<file path="config.mk">
export PLATFORM = ihp-sg13g2
export DESIGN_NAME = key_input
export DESIGN_NICKNAME = d
export VERILOG_FILES = /design/src/rtl/key_input_pkg.sv /design/src/rtl/key_input_ch.sv /design/src/rtl/key_input.sv
export SDC_FILE = /design/constraint.sdc
export NUM_CORES = 1
export LEC_CHECK = 0
export ABC_CLOCK_PERIOD_IN_PS = 5150
export BUFFER_PORTS_ARGS = -buffer_cell sg13g2_buf_1
export CAP_MARGIN = 0
export CELL_PAD_IN_SITES_DETAIL_PLACEMENT = 1
export CELL_PAD_IN_SITES_GLOBAL_PLACEMENT = 1
export CORE_MARGIN = 22
export CORE_UTILIZATION = 51
export DETAILED_ROUTE_END_ITERATION = 12
export PLACE_DENSITY_LB_ADDON = 0.1
export SLEW_MARGIN = 20
export SYNTH_ARGS = -nofsm -noshare
export SYNTH_HDL_FRONTEND = slang
export SYNTH_SLANG_ARGS = --single-unit
export TNS_END_PERCENT = 100
</file>
<file path="constraint.sdc">
create_clock -name clk -period 5.15 [get_ports clk]
set_input_delay 0.7725 -clock clk [delete_from_list [all_inputs] [get_ports clk]]
set_output_delay 0.7725 -clock clk [all_outputs]
set_load 0.02 [all_outputs]
</file>
<file path="src/rtl/key_input_pkg.sv">
// Shared definitions for the debounced key reader: state encoding,
// counter width and the board-clock timing defaults.
package key_input_pkg;

    // Width of the debounce and hold counters.
    localparam int CNT_W = 32;

    // Per-channel debounce FSM encoding.
    localparam logic [1:0] ST_RELEASED     = 2'd0;
    localparam logic [1:0] ST_PRESS_WAIT   = 2'd1;
    localparam logic [1:0] ST_PRESSED      = 2'd2;
    localparam logic [1:0] ST_RELEASE_WAIT = 2'd3;

    // Defaults for the 12 MHz board clock: 20 ms debounce, 1 s long press.
    localparam logic [CNT_W-1:0] DEF_DEB_CNT  = 32'd240000;
    localparam logic [CNT_W-1:0] DEF_LONG_CNT = 32'd12000000;

    // True while the accepted key state is "pressed", i.e. the states in
    // which the hold counter runs.
    function automatic logic is_held(input logic [1:0] st);
        return (st == ST_PRESSED) || (st == ST_RELEASE_WAIT);
    endfunction

endpackage

</file>
<file path="src/rtl/key_input_ch.sv">
// One key channel: two-flop synchroniser, debounce FSM, hold counter and
// registered level / press / release / long-press outputs.
module key_input_ch
    import key_input_pkg::*;
#(
    parameter logic [CNT_W-1:0] DEB_CNT  = DEF_DEB_CNT,
    parameter logic [CNT_W-1:0] LONG_CNT = DEF_LONG_CNT
) (
    input  logic clk,
    input  logic rst,
    input  logic key_n,
    output logic level,
    output logic press,
    output logic release_pulse,
    output logic long_press
);

    localparam logic [CNT_W-1:0] DEB_LAST  = DEB_CNT - 1;
    localparam logic [CNT_W-1:0] LONG_LAST = LONG_CNT - 1;

    logic             sync1_q, sync2_q;
    logic [1:0]       state_q, state_d;
    logic [CNT_W-1:0] dcnt_q, dcnt_d;
    logic [CNT_W-1:0] hcnt_q, hcnt_d;
    logic             level_q, level_d;
    logic             press_q, press_d;
    logic             release_q, release_d;
    logic             long_q, long_d;
    logic             s;

    assign s = ~sync2_q;

    // Next-state logic: debounce walk between the four states, hold counting.
    always_comb begin
        state_d   = state_q;
        dcnt_d    = dcnt_q;
        hcnt_d    = hcnt_q;
        level_d   = level_q;
        press_d   = 1'b0;
        release_d = 1'b0;
        long_d    = 1'b0;

        if (is_held(state_q) && (hcnt_q != LONG_CNT)) begin
            hcnt_d = hcnt_q + 1'b1;
            long_d = (hcnt_q == LONG_LAST);
        end

        case (state_q)
            ST_RELEASED: begin
                if (s) begin
                    state_d = ST_PRESS_WAIT;
                    dcnt_d  = '0;
                end
            end
            ST_PRESS_WAIT: begin
                if (!s) begin
                    state_d = ST_RELEASED;
                end else if (dcnt_q == DEB_LAST) begin
                    state_d = ST_PRESSED;
                    level_d = 1'b1;
                    press_d = 1'b1;
                    hcnt_d  = '0;
                end else begin
                    dcnt_d = dcnt_q + 1'b1;
                end
            end
            ST_PRESSED: begin
                if (!s) begin
                    state_d = ST_RELEASE_WAIT;
                    dcnt_d  = '0;
                end
            end
            ST_RELEASE_WAIT: begin
                if (s) begin
                    state_d = ST_PRESSED;
                end else if (dcnt_q == DEB_LAST) begin
                    state_d   = ST_RELEASED;
                    level_d   = 1'b0;
                    release_d = 1'b1;
                end else begin
                    dcnt_d = dcnt_q + 1'b1;
                end
            end
            default: begin
                state_d = ST_RELEASED;
            end
        endcase
    end

    // State, counters, synchroniser and output registers with async reset.
    always_ff @(posedge clk or posedge rst) begin
        if (rst) begin
            sync1_q   <= 1'b1;
            sync2_q   <= 1'b1;
            state_q   <= ST_RELEASED;
            dcnt_q    <= '0;
            hcnt_q    <= '0;
            level_q   <= 1'b0;
            press_q   <= 1'b0;
            release_q <= 1'b0;
            long_q    <= 1'b0;
        end else begin
            sync1_q   <= key_n;
            sync2_q   <= sync1_q;
            state_q   <= state_d;
            dcnt_q    <= dcnt_d;
            hcnt_q    <= hcnt_d;
            level_q   <= level_d;
            press_q   <= press_d;
            release_q <= release_d;
            long_q    <= long_d;
        end
    end

    assign level         = level_q;
    assign press         = press_q;
    assign release_pulse = release_q;
    assign long_press    = long_q;

endmodule

</file>
<file path="src/rtl/key_input.sv">
// Debounced reader for NKEY active-low push buttons; one independent
// channel per key, outputs concatenated bit-per-key.
module key_input
    import key_input_pkg::*;
#(
    parameter int               NKEY     = 3,
    parameter logic [CNT_W-1:0] DEB_CNT  = DEF_DEB_CNT,
    parameter logic [CNT_W-1:0] LONG_CNT = DEF_LONG_CNT
) (
    input  logic            clk,
    input  logic            rst,
    input  logic [NKEY-1:0] key_n,
    output logic [NKEY-1:0] level,
    output logic [NKEY-1:0] press,
    output logic [NKEY-1:0] release_pulse,
    output logic [NKEY-1:0] long_press
);

    // One fully independent debounce channel per key pin.
    for (genvar i = 0; i < NKEY; i++) begin : g_ch
        key_input_ch #(
            .DEB_CNT  (DEB_CNT),
            .LONG_CNT (LONG_CNT)
        ) u_ch (
            .clk           (clk),
            .rst           (rst),
            .key_n         (key_n[i]),
            .level         (level[i]),
            .press         (press[i]),
            .release_pulse (release_pulse[i]),
            .long_press    (long_press[i])
        );
    end

endmodule

</file>
# Word-level counts from Yosys, hierarchy flattened

Cells that the tools add are included.
W data, S select, Z words.

Add/subtract/negate cells: 6
$mul: 0
Div/mod/pow operators: 0
Magnitude comparators: 0
Eq/ne operators: 42
Shift-type cells: 0
Muxes and demuxes: 84
Bitwise logic cells: 0
Reductions and logical operators: 21

Operators with widths:

| kind                    | number |
|---|---|
| $mux W32                | 27 |
| $pmux W32 S4            | 3 |
| $add A32 B1 Y32 const B | 6 |
| $eq A32 B18 Y1 const B  | 3 |
| $eq A32 B24 Y1 const B  | 3 |
| $ne A32 B24 Y1 const B  | 3 |
| $mux W2                 | 18 |
| $mux W1                 | 30 |
| $pmux W2 S4             | 3 |
| $reduce_and A4 Y1       | 6 |
| $ne A2 B1 Y1 const B    | 9 |
| $ne A2 B2 Y1 const B    | 9 |
| $reduce_and A5 Y1       | 3 |
| $eq A2 B2 Y1 const B    | 6 |
| $ne A3 B1 Y1 const B    | 3 |
| $ne A3 B3 Y1 const B    | 3 |
| $eq A2 B1 Y1 const B    | 3 |
| $logic_not A2 Y1        | 3 |
| $pmux W1 S2             | 3 |
| $reduce_bool A2 Y1      | 3 |
| $logic_and A1 B1 Y1     | 3 |
| $logic_or A1 B1 Y1      | 3 |

Register bits after elaboration: 216
Bits in latches: 0
RAM bits: 0
ROM bits: 0
Bits of input ports: 5
Output and inout port bits: 12
Memories: 0

# Logic depth before layout (Yosys ltp)

Gate-level depths: netlist (run 1).

Depth in word-level cells: 7
Mapped depth: 11
Gate-level depth less buffers: 7

# Hierarchy

Synthesis (run 1) repeated with hierarchy kept, for this count alone.

Cells, all modules: 1315
Area total of the unflattened synthesis: 21516.4 um2

Modules (own cells, without submodules):

| module                          | times used | cells each | area an instance (um2) |
|---|---|---|---|
| key_input_ch (g_ch[0].u_ch ...) | 2          | 416        | 6954.4 |
| key_input_ch (g_ch[2].u_ch)     | 1          | 483        | 7607.6 |

# Worst setup path before layout (run 1)

Ideal clock, no wire load.

Path type: reg2reg
From: reg g_ch[1].u_ch.dcnt_q[0]
To: reg g_ch[1].u_ch.hcnt_q[11]
Setup time: 0.120 ns
Arrival time: 1.306 ns
Slack: 3.724 ns
Stages on the path, launching flop included: 12
Path buffers: 5
Cells stage by stage: dfrbpq_1 -> buf_4 -> and4_1 -> buf_2 -> nand4_1 -> buf_2 -> nor4_2 -> nand2_2 -> nor2_2 -> buf_4 -> buf_2 -> nor2_1

Word-level cells in the longest chain between the ends: 4

RTL lines:

| element                           | RTL line            | RTL |
|---|---|---|
| start: declaration                | key_input_ch.sv:23  | `logic [CNT_W-1:0] dcnt_q, dcnt_d;` |
| start signal: assignment          | key_input_ch.sv:106 | `dcnt_q <= dcnt_d;` |
| $eq A32 B18 Y1                    | key_input_ch.sv:58  | `end else if (dcnt_q == DEB_LAST) begin` |
| $mux W32                          | key_input_ch.sv:58  |  |
| $mux W32                          | key_input_ch.sv:56  | `if (!s) begin` |
| $mux W32                          | key_input_ch.sv:48  | `case (state_q)` |
| named net g_ch[1].u_ch.hcnt_d[11] | key_input_ch.sv:24  | `logic [CNT_W-1:0] hcnt_q, hcnt_d;` |
| end signal: assignment            | key_input_ch.sv:107 | `hcnt_q <= hcnt_d;` |
| end: declaration                  | key_input_ch.sv:24  |  |

The timed path passes the listed nets, and every way through them passes these cells.
A chain may end at the register's enable or synchronous reset.

# Worst setup path after layout (run 1)

From: reg g_ch[0].u_ch.dcnt_q[0]
To: reg g_ch[0].u_ch.hcnt_q[6]

Word-level cells in the longest chain between the ends: 4

RTL lines:

| element                          | RTL line |
|---|---|
| start: declaration               | key_input_ch.sv:23 |
| start signal: assignment         | key_input_ch.sv:106 |
| $eq A32 B18 Y1                   | key_input_ch.sv:58 |
| $mux W32                         | key_input_ch.sv:58 |
| $mux W32                         | key_input_ch.sv:56 |
| $mux W32                         | key_input_ch.sv:48 |
| named net g_ch[0].u_ch.hcnt_d[6] | key_input_ch.sv:24 |
| end signal: assignment           | key_input_ch.sv:107 |
| end: declaration                 | key_input_ch.sv:24 |

The timed path passes the listed nets, and every way through them passes these cells.

==> results of run 1 <==
kinds of logic after synthesis:
group,synth area share [%]
flip-flops,49.52
multiplexers,1.359
XOR/XNOR,8.220
AND/OR/NAND/NOR,26.92
buffers and inverters,7.107
AO/OA/AOI/OAI,6.873
critical path, delay by kind of cell (launching register included):
family,cells,cell delay [ps]
and+or+nand+nor,5,1390
buffers and inverters,2,440
DFF,1,230
report_power, final:
part / internal [W] / total [W] / switching [W]
sequential: 0.00229 / 0.00231 / 0.0000147
combinational: 0.0000234 / 0.0000801 / 0.0000566
clock: 0.000856 / 0.00134 / 0.000478
total: 0.00317 / 0.00372 / 0.000549
layout by cell type, fill, tap and decap left out, drive strengths merged, types with 17 or more instances in the layout:
master | Yosys | layout
dfrbpq | 216 | 216
nor2 | 161 | 161
buf | 136 | 132
nand2 | 96 | 96
nand3 | 91 | 91
inv | 83 | 83
xor2 | 78 | 78
o21ai | 74 | 74
nand4 | 63 | 63
nor4 | 51 | 51
nor3 | 50 | 50
xnor2 | 43 | 43
and2 | 39 | 39
a22oi | 31 | 31
a21o | 27 | 27
and4 | 19 | 19
and3 | 17 | 17
layer usage:
layer	vias to the layer above	routed length, um	track usage [%]
Metal3	54	15610	12.27
Metal2	4036	18900	18.28
Metal1	4699	-	-
Metal5	-	0	0
Metal4	0	205	0
flip-flops by register name, indices dropped and copies added (netlist names):
register	count
g_ch.u_ch.release_pulse	3
g_ch.u_ch.long_press	3
g_ch.u_ch.level	3
g_ch.u_ch.press	3
g_ch.u_ch.state_q	6
g_ch.u_ch.hcnt_q	96
g_ch.u_ch.sync2_q	3
g_ch.u_ch.sync1_q	3
g_ch.u_ch.dcnt_q	96
synth_stat cells (all sizes together):
master	n	area (um2)
a21o	27	342.9
nand4	63	685.8
and4	19	275.8
nor2	161	1176
dfrbpq	216	10580
buf	136	1065
mux2	16	290.3
nor2b	6	54.43
xor2	78	1132
nand2	96	700.4
or4	9	130.6
nand3b	1	12.70
a22oi	31	336.3
nor3	50	482.6
and3	17	215.9
a21oi	13	117.9
and2	39	353.8
or3	1	12.70
xnor2	43	624.2
nand2b	15	136.1
inv	83	453.6
o21ai	74	671.3
or2	10	90.72
nor4	51	598.8
nand3	91	825.6
how the worst max path moves through the flow:
stage / to / cells after the start / start / slack [ps]
2_1_floorplan: g_ch[0].u_ch.dcnt_q[0] / 1 / rst / 510
5_1_grt: g_ch[0].u_ch.hcnt_q[6] / 7 / g_ch[0].u_ch.dcnt_q[0] / 2700
6_report: g_ch[0].u_ch.hcnt_q[6] / 7 / g_ch[0].u_ch.dcnt_q[0] / 2950
3_3_place_gp: g_ch[0].u_ch.hcnt_q[14] / 7 / rst / 2840
4_1_cts: g_ch[0].u_ch.hcnt_q[6] / 7 / g_ch[0].u_ch.dcnt_q[0] / 2900
3_5_place_dp: g_ch[0].u_ch.hcnt_q[14] / 7 / rst / 2760
stage by stage:
step	hold WS [ps]	std cells	util, %
final	191.8	1342	54.70
after floorplan	183.6	1346	-
after global routing	194.1	1342	54.70
after CTS	193.3	1342	54.70
after global placement	183.8	1309	51.32
after detailed placement	185.6	1309	51.32
cell type report:
| cell class | count | share of cell area (%) |
|---|---|---|
| repair buffers | 99 | 3.206 |
| flip-flops and latches | 216 | 47.22 |
| inverters | 83 | 2.024 |
| clock buffers | 33 | 6.194 |
| multi-input cells | 911 | 41.36 |
==> tab_implementation.tex, run 1 <==
\begin{tabular}{lr}
\hline
Metric & Value \\
\hline
\multicolumn{2}{l}{\textbf{Setup path}} \\
\quad Biggest fanout along the worst timing path & 8 \\
\quad Peak per-stage delay on the critical path & 420 ps \\
\quad Worst Path Arrival & around 2400 ps \\
\quad End of the worst register-to-register path & g\_ch[0].u\_ch.hcnt\_q[6] \\
\quad Critical path's slowest cell & sg13g2\_nor3\_1 \\
\quad Critical register-to-register path startpoint & g\_ch[0].u\_ch.dcnt\_q[0] \\
\quad Critical path type & flop to flop \\
\quad Type of element launching the critical path & flop \\
\quad Crit path cell chain & nand4\_1 > nor3\_1 > nand4\_1 > buf\_1 > nor3\_1 > buf\_1 > nor2\_1 \\
\quad Worst reg2reg setup slack & 2950 ps \\
\quad Kind of end point of the critical path & flop \\
\quad Critical path required time & roughly 5300 ps \\
\quad FF-to-FF path depth & 7 \\
\multicolumn{2}{l}{\textbf{Die}} \\
\quad I/O Pins & 17 \\
\quad Die Ht & between 200 and 250 um \\
\quad Die Width & 248.7 um \\
\quad Area of the core & between 0.04 and 0.05 mm2 \\
\quad Standard-cell rows & 53 \\
\quad Initial Util & 52.16\% \\
\quad Tap cells & 0 \\
\quad Die Footprint & 0.06185 mm2 \\
\multicolumn{2}{l}{\textbf{STA}} \\
\quad Final TNS setup & 0 ps \\
\quad RSZ-0062 raised after global routing & false \\
\quad Max\_slew headroom & 79.97\% \\
\quad Final hold vios & 0 \\
\quad Pin slew with the least headroom to its limit & about 500 ps \\
\quad Pins over their slew limit & 0 \\
\quad Pins over their fanout limit & 0 \\
\quad Count of endpoints failing setup in the final report & 0 \\
\quad Timing-limited maximum frequency & 0.4537 GHz \\
\quad Worst-case setup margin in the final layout & about 3000 ps \\
\quad Final critical-path share of the clock period & 42.80\% \\
\quad Clock Skews & 9.509 ps \\
\quad Minimum period implied by the final worst setup slack & approximately 2200 ps \\
\multicolumn{2}{l}{\textbf{Yosys}} \\
\quad Synthesized cell area & 0.02137 mm2 \\
\quad Distinct cells, synth & 33 \\
\quad Net Count, Synth & between 1000 and 1500 \\
\quad Yosys warnings & 1 \\
\quad Post-Syn Instances & 1346 \\
\quad Seq/Total Area, Yosys & 49.52\% \\
\quad Synthesis-stage register bit count & 216 \\
\quad Post-synthesis area per instance & between 15 and 20 um2 \\
\multicolumn{2}{l}{\textbf{GRT}} \\
\quad Global-route usage over all layers & 7.478\% \\
\quad Wire length of the first global-routing pass & 58080 um \\
\quad Pin count of the biggest net entering global routing & 9 \\
\quad Number of antenna violations at the first check in global routing & 0 \\
\quad Global route overflow & 0 \\
\quad Via count of the first global-routing pass & roughly 9500 \\
\multicolumn{2}{l}{\textbf{Layout}} \\
\quad Share of layout cells above drive strength 1 & 3.353\% \\
\quad Area growth from synthesis to layout & 4.874\% \\
\quad Final design instance area without fill & roughly 0.022 mm2 \\
\quad NumNets Final & 1348 \\
\quad Antenna cell count & 0 \\
\quad Fill cell total of the finished layout & 2654 \\
\quad Combined flip-flop and latch cell area & 0.01058 mm2 \\
\quad Total area of multi-input combinational cells & 0.009268 mm2 \\
\multicolumn{2}{l}{\textbf{Clock network}} \\
\quad CTS Buffer Depth & 3 \\
\quad Root buffer cell & sg13g2\_buf\_8 \\
\quad TritonCTS Buffers & 32 \\
\quad Number of buffers inserted to repair setup after CTS & 0 \\
\quad Depth of the CTS H-tree & 2 \\
\quad Clock-pin slew on the worst setup and hold paths & 30 ps \\
\quad Number of gates resized after CTS & 0 \\
\quad Clock tree from TritonCTS & built \\
\quad Hold\_buf cts & 0 \\
\quad Clk sink count & 216 \\
\quad Source-to-sink clock delay at the later pin of the worst-skew pair & 310 ps \\
\multicolumn{2}{l}{\textbf{Route}} \\
\quad Final routed DRC violation total & 0 \\
\quad DRC violation total after the first TritonRoute iteration & 346 \\
\quad Remaining antenna violation count after routing & 0 \\
\quad Routed via count divided by cell count & approximately 6.5 \\
\quad Final Routed Wirelength & 34720 um \\
\quad Drt pass-1 iters & 4 \\
\quad Vias & 8789 \\
\quad Average detailed-routed wire length per instance & 25.87 um \\
\multicolumn{2}{l}{\textbf{Run}} \\
\quad Number of max-cap violations & 0 \\
\multicolumn{2}{l}{\textbf{Pwr}} \\
\quad Static Leakage & around 1100 nW \\
\quad Power Total & $\sim$0.0037 W \\
\quad Worst IR Drop VDD & between 2 and 2.5 mV \\
\quad Cell area power density & between 150 and 200 mW/mm2 \\
\multicolumn{2}{l}{\textbf{Placement}} \\
\quad Area of placed instances & 0.02102 mm2 \\
\quad Dpl ws & 2764 ps \\
\quad Final GP Congestion & 0.4531 \\
\quad Buffers added on ports & 16 \\
\quad Placed wire-length estimate after detailed placement & $\sim$26000 um \\
\multicolumn{2}{l}{\textbf{Min path}} \\
\quad Worst Hold Path Cells & 0 \\
\quad Worst min-delay path category & flop to flop \\
\quad Endpoint, Worst Hold & g\_ch[2].u\_ch.sync2\_q \\
\quad Worst Min Path Start & g\_ch[2].u\_ch.sync1\_q \\
\multicolumn{2}{l}{\textbf{Status}} \\
\quad Status & completed \\
\hline
\end{tabular}
(Power assumes the default switching activity.)
==> inputs of run 2 (changes only) <==
--- a/config.mk
+++ b/config.mk
@@ -5,13 +5,13 @@
 export SDC_FILE = /design/constraint.sdc
 export NUM_CORES = 1
 export LEC_CHECK = 0
-export ABC_CLOCK_PERIOD_IN_PS = 5150
+export ABC_CLOCK_PERIOD_IN_PS = 2000
 export BUFFER_PORTS_ARGS = -buffer_cell sg13g2_buf_1
 export CAP_MARGIN = 0
 export CELL_PAD_IN_SITES_DETAIL_PLACEMENT = 1
 export CELL_PAD_IN_SITES_GLOBAL_PLACEMENT = 1
 export CORE_MARGIN = 22
-export CORE_UTILIZATION = 51
+export CORE_UTILIZATION = 46
 export DETAILED_ROUTE_END_ITERATION = 12
 export PLACE_DENSITY_LB_ADDON = 0.1
 export SLEW_MARGIN = 20
==> constraint.sdc (replaced) <==
create_clock -name clk -period 2 [get_ports clk]
set_input_delay 0.3 -clock clk [delete_from_list [all_inputs] [get_ports clk]]
set_output_delay 0.3 -clock clk [all_outputs]
set_load 0.02 [all_outputs]
==> run 2 against run 1 <==
  * Sequential power grew to 2.6 times the previous value
  * Cell area grew 0.95%
  * Global-route usage shrank 0.38 points
  * Critical path depth is the same
  * Via count grew 1.4%
  * Register-to-register slack lost 2700 ps
  * Clock power grew to 2.6 times the previous value
  * Routed wire length grew 3.6%
  * Sequential share of layout area shrank 0.44 points
  * Non-clock buffer count grew 26
  * Sequential cell count is the same
  * Count of clock-buffer cells in the layout is the same
  * Largest cell class unchanged
  * Largest power group unchanged
==> tab_implementation.tex, run 2 (synthesized netlist as in run 1, its figures left out) <==
\begin{tabular}{lr}
\hline
Metric & Value \\
\hline
\multicolumn{2}{l}{\textbf{Status}} \\
\quad Status & completed (unchanged) \\
\multicolumn{2}{l}{\textbf{Layout}} \\
\quad Non-filler instance count after layout & 1368 (was 1342) \\
\quad Share of layout cells above drive strength 1 & 3.874\% (was 3.353\%) \\
\quad NumNets Final & 1374 (was 1348) \\
\quad Fill cell total of the finished layout & 2990 (was 2654) \\
\quad Antenna cell count & 0 (unchanged) \\
\quad Leading cell type in the layout, fill and taps excluded & sg13g2\_dfrbpq\_1 (unchanged) \\
\quad Area growth from synthesis to layout & 5.867\% (was 4.874\%) \\
\quad Largest regs & g\_ch.u\_ch.dcnt\_q x96, g\_ch.u\_ch.hcnt\_q x96, g\_ch.u\_ch.state\_q x6 (unchanged) \\
\quad Highest-count cells in the layout ignoring fill and taps & sg13g2\_dfrbpq\_1, sg13g2\_nor2\_1, sg13g2\_buf\_1 (unchanged) \\
\multicolumn{2}{l}{\textbf{GRT}} \\
\quad Wire length of the first global-routing pass & 60690 um (was 58080 um) \\
\quad Global Route Metal4 Usage & 0\% (unchanged) \\
\quad Global route overflow & 0 (unchanged) \\
\quad Pin count of the biggest net entering global routing & 9 (unchanged) \\
\quad Global-route usage over all layers & 7.101\% (was 7.478\%) \\
\quad Number of antenna violations at the first check in global routing & 0 (unchanged) \\
\quad GR peak layer & Metal2 (unchanged) \\
\quad Via count of the first global-routing pass & 9623 (was 9474) \\
\quad GR Util Metal3 & 11.56\% (was 12.27\%) \\
\quad Metal2 track demand over resource & 17.45\% (was 18.28\%) \\
\multicolumn{2}{l}{\textbf{Route}} \\
\quad DRC violation total after the first TritonRoute iteration & 278 (was 346) \\
\quad Routed via count divided by cell count & 6.512 (was 6.549) \\
\quad Final Routed Wirelength & 35970 um (was 34720 um) \\
\quad Average detailed-routed wire length per instance & 26.30 um (was 25.87 um) \\
\quad Remaining antenna violation count after routing & 0 (unchanged) \\
\quad Final routed DRC violation total & 0 (unchanged) \\
\quad Vias & 8909 (was 8789) \\
\quad Drt pass-1 iters & 4 (unchanged) \\
\multicolumn{2}{l}{\textbf{Die}} \\
\quad Standard-cell rows & 56 (was 53) \\
\quad Initial Util & 46.94\% (was 52.16\%) \\
\quad Die Width & 259.5 um (was 248.7 um) \\
\quad Area of the core & 0.04552 mm2 (was 0.04097 mm2) \\
\quad Tap cells & 0 (unchanged) \\
\quad Die Ht & 259.5 um (was 248.7 um) \\
\quad Die Footprint & 0.06736 mm2 (was 0.06185 mm2) \\
\quad I/O Pins & 17 (unchanged) \\
\multicolumn{2}{l}{\textbf{Placement}} \\
\quad Cells after DPL & 1335 (was 1309) \\
\quad Buffers added on ports & 16 (unchanged) \\
\quad Placed wire-length estimate after detailed placement & 26580 um (was 25660 um) \\
\quad Final GP Congestion & 0.4626 (was 0.4531) \\
\multicolumn{2}{l}{\textbf{Setup path}} \\
\quad Critical path type & flop to flop (unchanged) \\
\quad Worst Path Arrival & 1920 ps (was 2380 ps) \\
\quad Kind of end point of the critical path & flop (unchanged) \\
\quad Biggest fanout along the worst timing path & 8 (unchanged) \\
\quad Critical register-to-register path startpoint & g\_ch[0].u\_ch.dcnt\_q[0] (unchanged) \\
\quad FF-to-FF path depth & 7 (unchanged) \\
\quad Critical path required time & 2170 ps (was 5330 ps) \\
\quad Worst reg2reg setup slack & 250 ps (was 2950 ps) \\
\quad Type of element launching the critical path & flop (unchanged) \\
\quad End of the worst register-to-register path & g\_ch[0].u\_ch.dcnt\_q[11] (was g\_ch[0].u\_ch.hcnt\_q[6]) \\
\multicolumn{2}{l}{\textbf{Pwr}} \\
\quad Power Total & 0.009601 W (was 0.003725 W) \\
\quad Worst IR Drop VDD & 11.10 mV (was 2.211 mV) \\
\quad Cell area power density & 424.4 mW/mm2 (was 166.2 mW/mm2) \\
\quad Static Leakage & 1420 nW (was 1141 nW) \\
\multicolumn{2}{l}{\textbf{Run}} \\
\quad Number of max-cap violations & 0 (unchanged) \\
\multicolumn{2}{l}{\textbf{Min path}} \\
\quad Endpoint, Worst Hold & g\_ch[2].u\_ch.sync1\_q (was g\_ch[2].u\_ch.sync2\_q) \\
\quad Worst Min Path Start & key\_n[2] (was g\_ch[2].u\_ch.sync1\_q) \\
\quad Worst min-delay path category & primary input to flop (was flop to flop) \\
\quad Worst Hold Path Cells & 2 (was 0) \\
\multicolumn{2}{l}{\textbf{Clock network}} \\
\quad Root buffer cell & sg13g2\_buf\_8 (unchanged) \\
\quad Hold\_buf cts & 0 (unchanged) \\
\quad Number of gates resized after CTS & 0 (unchanged) \\
\quad Source-to-sink clock delay at the later pin of the worst-skew pair & 300 ps (was 310 ps) \\
\quad Depth of the CTS H-tree & 2 (unchanged) \\
\quad Number of buffers inserted to repair setup after CTS & 0 (unchanged) \\
\quad Clock tree from TritonCTS & built (unchanged) \\
\quad TritonCTS Buffers & 32 (unchanged) \\
\quad CTS Buffer Depth & 3 (unchanged) \\
\quad Clock-pin slew on the worst setup and hold paths & 30 ps (about the same) \\
\quad Clk sink count & 216 (unchanged) \\
\multicolumn{2}{l}{\textbf{STA}} \\
\quad Pins over their fanout limit & 0 (unchanged) \\
\quad Pins over their slew limit & 0 (unchanged) \\
\quad Count of endpoints failing setup in the final report & 0 (unchanged) \\
\quad RSZ-0062 raised after global routing & false (unchanged) \\
\quad Minimum period implied by the final worst setup slack & 1750 ps (was 2204 ps) \\
\quad Final critical-path share of the clock period & 87.49\% (was 42.80\%) \\
\quad Clock Skews & 8.775 ps (was 9.509 ps) \\
\quad Final TNS setup & 0 ps (unchanged) \\
\quad Timing-limited maximum frequency & 0.5715 GHz (was 0.4537 GHz) \\
\quad Final hold vios & 0 (unchanged) \\
\quad Pin slew with the least headroom to its limit & 519.3 ps (was 502.2 ps) \\
\quad Max\_slew headroom & 79.29\% (was 79.97\%) \\
\hline
\end{tabular}
==> run 2: cell types whose count changed in the layout (fill, tap and decap cells not counted), sizes merged <==
cell / before / now
buf: 132 / 158
==> run 2: how the worst max path moves through the flow <==
stage / from / end / slack (ps) / cells after the start
finish: g_ch[0].u_ch.dcnt_q[0] / g_ch[0].u_ch.dcnt_q[11] / 250 / 7
CTS: g_ch[0].u_ch.dcnt_q[0] / g_ch[0].u_ch.dcnt_q[11] / 230 / 7
global route: g_ch[0].u_ch.dcnt_q[0] / g_ch[0].u_ch.dcnt_q[25] / 50 / 7
global placement: g_ch[1].u_ch.dcnt_q[0] / g_ch[1].u_ch.hcnt_q[23] / 290 / 7
floorplan: rst / g_ch[0].u_ch.dcnt_q[0] / 540 / 1
detailed placement: g_ch[0].u_ch.dcnt_q[0] / g_ch[0].u_ch.dcnt_q[11] / 240 / 7
==> run 2: power breakdown <==
group          switching [W]  total [W]  internal [W]
Combinational       0.000152   0.000218     0.0000656
Clock                0.00123    0.00343       0.00221
Sequential         0.0000401    0.00595       0.00591
==> run 2: final cells by class <==
cell class                 instances  area, um2  area share, %
inverter                          83      459.0          2.029
sequential                       216      10580          46.78
multi-input combinational        911       9268          40.97
timing repair buffer             125      925.3          4.090
clock buffer                      33       1388          6.136
==> run 2: metrics by stage <==
step	worst slack [ps]	util (%)	hold WS [ps]	instance area, um2
3_3_place_gp	293.0	46.65	184.4	21230
2_1_floorplan	543.2	-	183.6	21370
4_1_cts	228.0	49.70	89.14	22620
5_1_grt	46.38	49.70	83.99	22620
3_5_place_dp	243.6	46.65	184.8	21230
6_report	250.2	49.70	110.6	22620
==> run 2: routing by layer <==
metal	up-vias	wire, um
Metal1	4769	-
Metal2	4101	19770
Metal3	39	16050
Metal4	0	153
Metal5	-	0
==> run 2: worst max-delay path, cell delays in order (launching register included) <==
cell and delay, ps:
sg13g2_dfrbpq_1 240, sg13g2_nand4_1 200, sg13g2_nor3_1 230, sg13g2_nand4_1 300
sg13g2_nand2_1 260, sg13g2_buf_1 230, sg13g2_o21ai_1 110, sg13g2_o21ai_1 50
==> inputs of run 3 (changes only) <==
==> constraint.sdc (replaced) <==
create_clock -name clk -period 2 [get_ports clk]
set_input_delay 0.1 -clock clk [delete_from_list [all_inputs] [get_ports clk]]
set_output_delay 0.1 -clock clk [all_outputs]
set_load 0.02 [all_outputs]
==> run 3 against run 2 <==
  * Via count shrank 0.76%
  * Worst hold slack gained 74 ps
  * Critical path depth is the same
  * Critical path type unchanged
  * Largest cell class unchanged
  * Highest routed layer unchanged
==> tab_implementation.tex, run 3 (synthesized netlist as in run 1, its figures left out) <==
\begin{tabular}{lr}
\hline
Metric & Value \\
\hline
\multicolumn{2}{l}{\textbf{Setup path}} \\
\quad Kind of end point of the critical path & flop (unchanged) \\
\quad Critical path's slowest cell & sg13g2\_and4\_1 (was sg13g2\_nand4\_1) \\
\quad Type of element launching the critical path & flop (unchanged) \\
\quad Worst Path Arrival & 1930 ps (was 1920 ps) \\
\quad Peak per-stage delay on the critical path & 250 ps (was 300 ps) \\
\quad Critical path required time & 2180 ps (was 2170 ps) \\
\quad Critical path type & flop to flop (unchanged) \\
\quad Crit path cell chain & and4\_1 > nand4\_1 > nor4\_2 > nand2\_2 > nor2\_2 > buf\_1 > nor2\_1 (was nand4\_1 > nor3\_1 > nand4\_1 > nand2\_1 > buf\_1 > o21ai\_1 > o21ai\_1) \\
\quad Biggest fanout along the worst timing path & 8 (unchanged) \\
\multicolumn{2}{l}{\textbf{Route}} \\
\quad Final Routed Wirelength & 35580 um (was 35970 um) \\
\quad Final routed DRC violation total & 0 (unchanged) \\
\quad Average detailed-routed wire length per instance & 25.90 um (was 26.30 um) \\
\quad Drt pass-1 iters & 4 (unchanged) \\
\quad Routed via count divided by cell count & 6.434 (was 6.512) \\
\quad Remaining antenna violation count after routing & 0 (unchanged) \\
\quad Vias & 8841 (was 8909) \\
\quad DRC violation total after the first TritonRoute iteration & 286 (was 278) \\
\multicolumn{2}{l}{\textbf{STA}} \\
\quad Final TNS setup & 0 ps (unchanged) \\
\quad RSZ-0062 raised after global routing & false (unchanged) \\
\quad Pin slew with the least headroom to its limit & 414.3 ps (was 519.3 ps) \\
\quad Timing-limited maximum frequency & 0.5703 GHz (was 0.5715 GHz) \\
\quad Pins over their slew limit & 0 (unchanged) \\
\quad Pins over their fanout limit & 0 (unchanged) \\
\quad Final hold vios & 0 (unchanged) \\
\quad Final critical-path share of the clock period & 87.67\% (was 87.49\%) \\
\quad Max\_slew headroom & 83.48\% (was 79.29\%) \\
\quad Clock Skews & 5.987 ps (was 8.775 ps) \\
\quad Minimum period implied by the final worst setup slack & 1753 ps (was 1750 ps) \\
\quad Worst-case setup margin in the final layout & 246.7 ps (was 250.2 ps) \\
\quad Count of endpoints failing setup in the final report & 0 (unchanged) \\
\multicolumn{2}{l}{\textbf{Layout}} \\
\quad Largest regs & g\_ch.u\_ch.dcnt\_q x96, g\_ch.u\_ch.hcnt\_q x96, g\_ch.u\_ch.state\_q x6 (unchanged) \\
\quad Total area of multi-input combinational cells & 0.009268 mm2 (unchanged) \\
\quad NumNets Final & 1380 (was 1374) \\
\quad Combined flip-flop and latch cell area & 0.01058 mm2 (unchanged) \\
\quad Antenna cell count & 0 (unchanged) \\
\quad Area growth from synthesis to layout & 6.156\% (was 5.867\%) \\
\quad Non-filler instance count after layout & 1374 (was 1368) \\
\quad Leading cell type in the layout, fill and taps excluded & sg13g2\_dfrbpq\_1 (unchanged) \\
\quad Share of layout cells above drive strength 1 & 3.712\% (was 3.874\%) \\
\quad Fill cell total of the finished layout & 3006 (was 2990) \\
\quad Highest-count cells in the layout ignoring fill and taps & sg13g2\_dfrbpq\_1, sg13g2\_nor2\_1, sg13g2\_buf\_1 (unchanged) \\
\multicolumn{2}{l}{\textbf{GRT}} \\
\quad Wire length of the first global-routing pass & 59950 um (was 60690 um) \\
\quad Number of antenna violations at the first check in global routing & 0 (unchanged) \\
\quad Global-route usage over all layers & 7.005\% (was 7.101\%) \\
\quad Via count of the first global-routing pass & 9669 (was 9623) \\
\quad Pin count of the biggest net entering global routing & 9 (unchanged) \\
\quad Global route overflow & 0 (unchanged) \\
\multicolumn{2}{l}{\textbf{Pwr}} \\
\quad Worst IR Drop VDD & 6.526 mV (was 11.10 mV) \\
\quad Static Leakage & 1415 nW (was 1420 nW) \\
\quad Cell area power density & 422.7 mW/mm2 (was 424.4 mW/mm2) \\
\multicolumn{2}{l}{\textbf{Clock network}} \\
\quad Number of buffers inserted to repair setup after CTS & 0 (unchanged) \\
\quad Clock tree from TritonCTS & built (unchanged) \\
\quad CTS Buffer Depth & 3 (unchanged) \\
\quad Clock-pin slew on the worst setup and hold paths & 30 ps (about the same) \\
\quad Source-to-sink clock delay at the later pin of the worst-skew pair & 300 ps (about the same) \\
\quad TritonCTS Buffers & 32 (unchanged) \\
\quad Clk sink count & 216 (unchanged) \\
\quad Depth of the CTS H-tree & 2 (unchanged) \\
\quad Root buffer cell & sg13g2\_buf\_8 (unchanged) \\
\quad Number of gates resized after CTS & 0 (unchanged) \\
\multicolumn{2}{l}{\textbf{Die}} \\
\quad Area of the core & 0.04552 mm2 (unchanged) \\
\quad I/O Pins & 17 (unchanged) \\
\quad Die Width & 259.5 um (unchanged) \\
\quad Initial Util & 46.94\% (unchanged) \\
\quad Tap cells & 0 (unchanged) \\
\quad Standard-cell rows & 56 (unchanged) \\
\quad Die Footprint & 0.06736 mm2 (unchanged) \\
\quad Die Ht & 259.5 um (unchanged) \\
\multicolumn{2}{l}{\textbf{Status}} \\
\quad Status & completed (unchanged) \\
\multicolumn{2}{l}{\textbf{Run}} \\
\quad Number of max-cap violations & 0 (unchanged) \\
\multicolumn{2}{l}{\textbf{Placement}} \\
\quad Buffers added on ports & 16 (unchanged) \\
\quad Final GP Congestion & 0.4636 (was 0.4626) \\
\quad Cells after DPL & 1338 (was 1335) \\
\quad Placed wire-length estimate after detailed placement & 26230 um (was 26580 um) \\
\quad Dpl ws & 232.7 ps (was 243.6 ps) \\
\multicolumn{2}{l}{\textbf{Min path}} \\
\quad Worst min-delay path category & primary input to asynchronous set/reset pin (was primary input to flop) \\
\hline
\end{tabular}
[run 3: worst max-delay path: cells and delay by family (launching register included)]
family / cells / cell delay (ps)
simple gates: 6 / 1170
flops: 1 / 240
buf+inv: 1 / 210
[run 3: layout make-up]
| class | count | area share (%) |
|---|---|---|
| clock buffers | 33 | 6.119 |
| inverters | 83 | 2.024 |
| multi-input cells | 911 | 40.86 |
| flip-flops and latches | 216 | 46.65 |
| repair buffers | 131 | 4.351 |
[run 3: report_power, final]
group | internal [W] | total, W | switching (W)
registers | 0.00591 | 0.00595 | 0.0000393
logic | 0.0000675 | 0.000218 | 0.000151
clock network | 0.00220 | 0.00342 | 0.00122
[run 3: path summary, 6_finish.rpt]
path / from / slack [ps] / endpoint / cells past startpoint
min in group clk: g_ch[2].u_ch.sync1_q / 190 / g_ch[2].u_ch.sync2_q / 0
setup reg to reg: g_ch[1].u_ch.dcnt_q[0] / 250 / g_ch[1].u_ch.hcnt_q[24] / 7
max in group asynchronous: rst / 1160 / g_ch[0].u_ch.hcnt_q[19] / 5
setup / recovery: g_ch[1].u_ch.dcnt_q[0] / 250 / g_ch[1].u_ch.hcnt_q[24] / 7
hold reg to reg: g_ch[2].u_ch.sync1_q / 190 / g_ch[2].u_ch.sync2_q / 0
hold / removal: rst / 180 / g_ch[2].u_ch.dcnt_q[5] / 3
[run 3: timing repair]
action,CTS,global route
hold endpoints to repair,3,0
setup endpoints to repair,0,0
hold buffers,3,0
[run 3: through the flow]
step	area, um2	power (W)	util (%)	hold WS [ps]
after floorplan	21370	0.006145	-	150.8
after global placement	21250	0.006210	46.68	183.8
after detailed placement	21250	0.006217	46.68	190.2
after CTS	22680	0.009651	49.83	170.4
after global routing	22680	0.009831	49.83	166.7
final	22680	0.009589	49.83	184.5
[run 3: metal layers]
| layer | track usage [%] | wire, um | part of all wire, % |
|---|---|---|---|
| Metal5 | 0 | 0 | 0 |
| Metal4 | 0 | 183 | 0.51 |
| Metal3 | 11.38 | 15860 | 45 |
| Metal2 | 17.25 | 19540 | 55 |
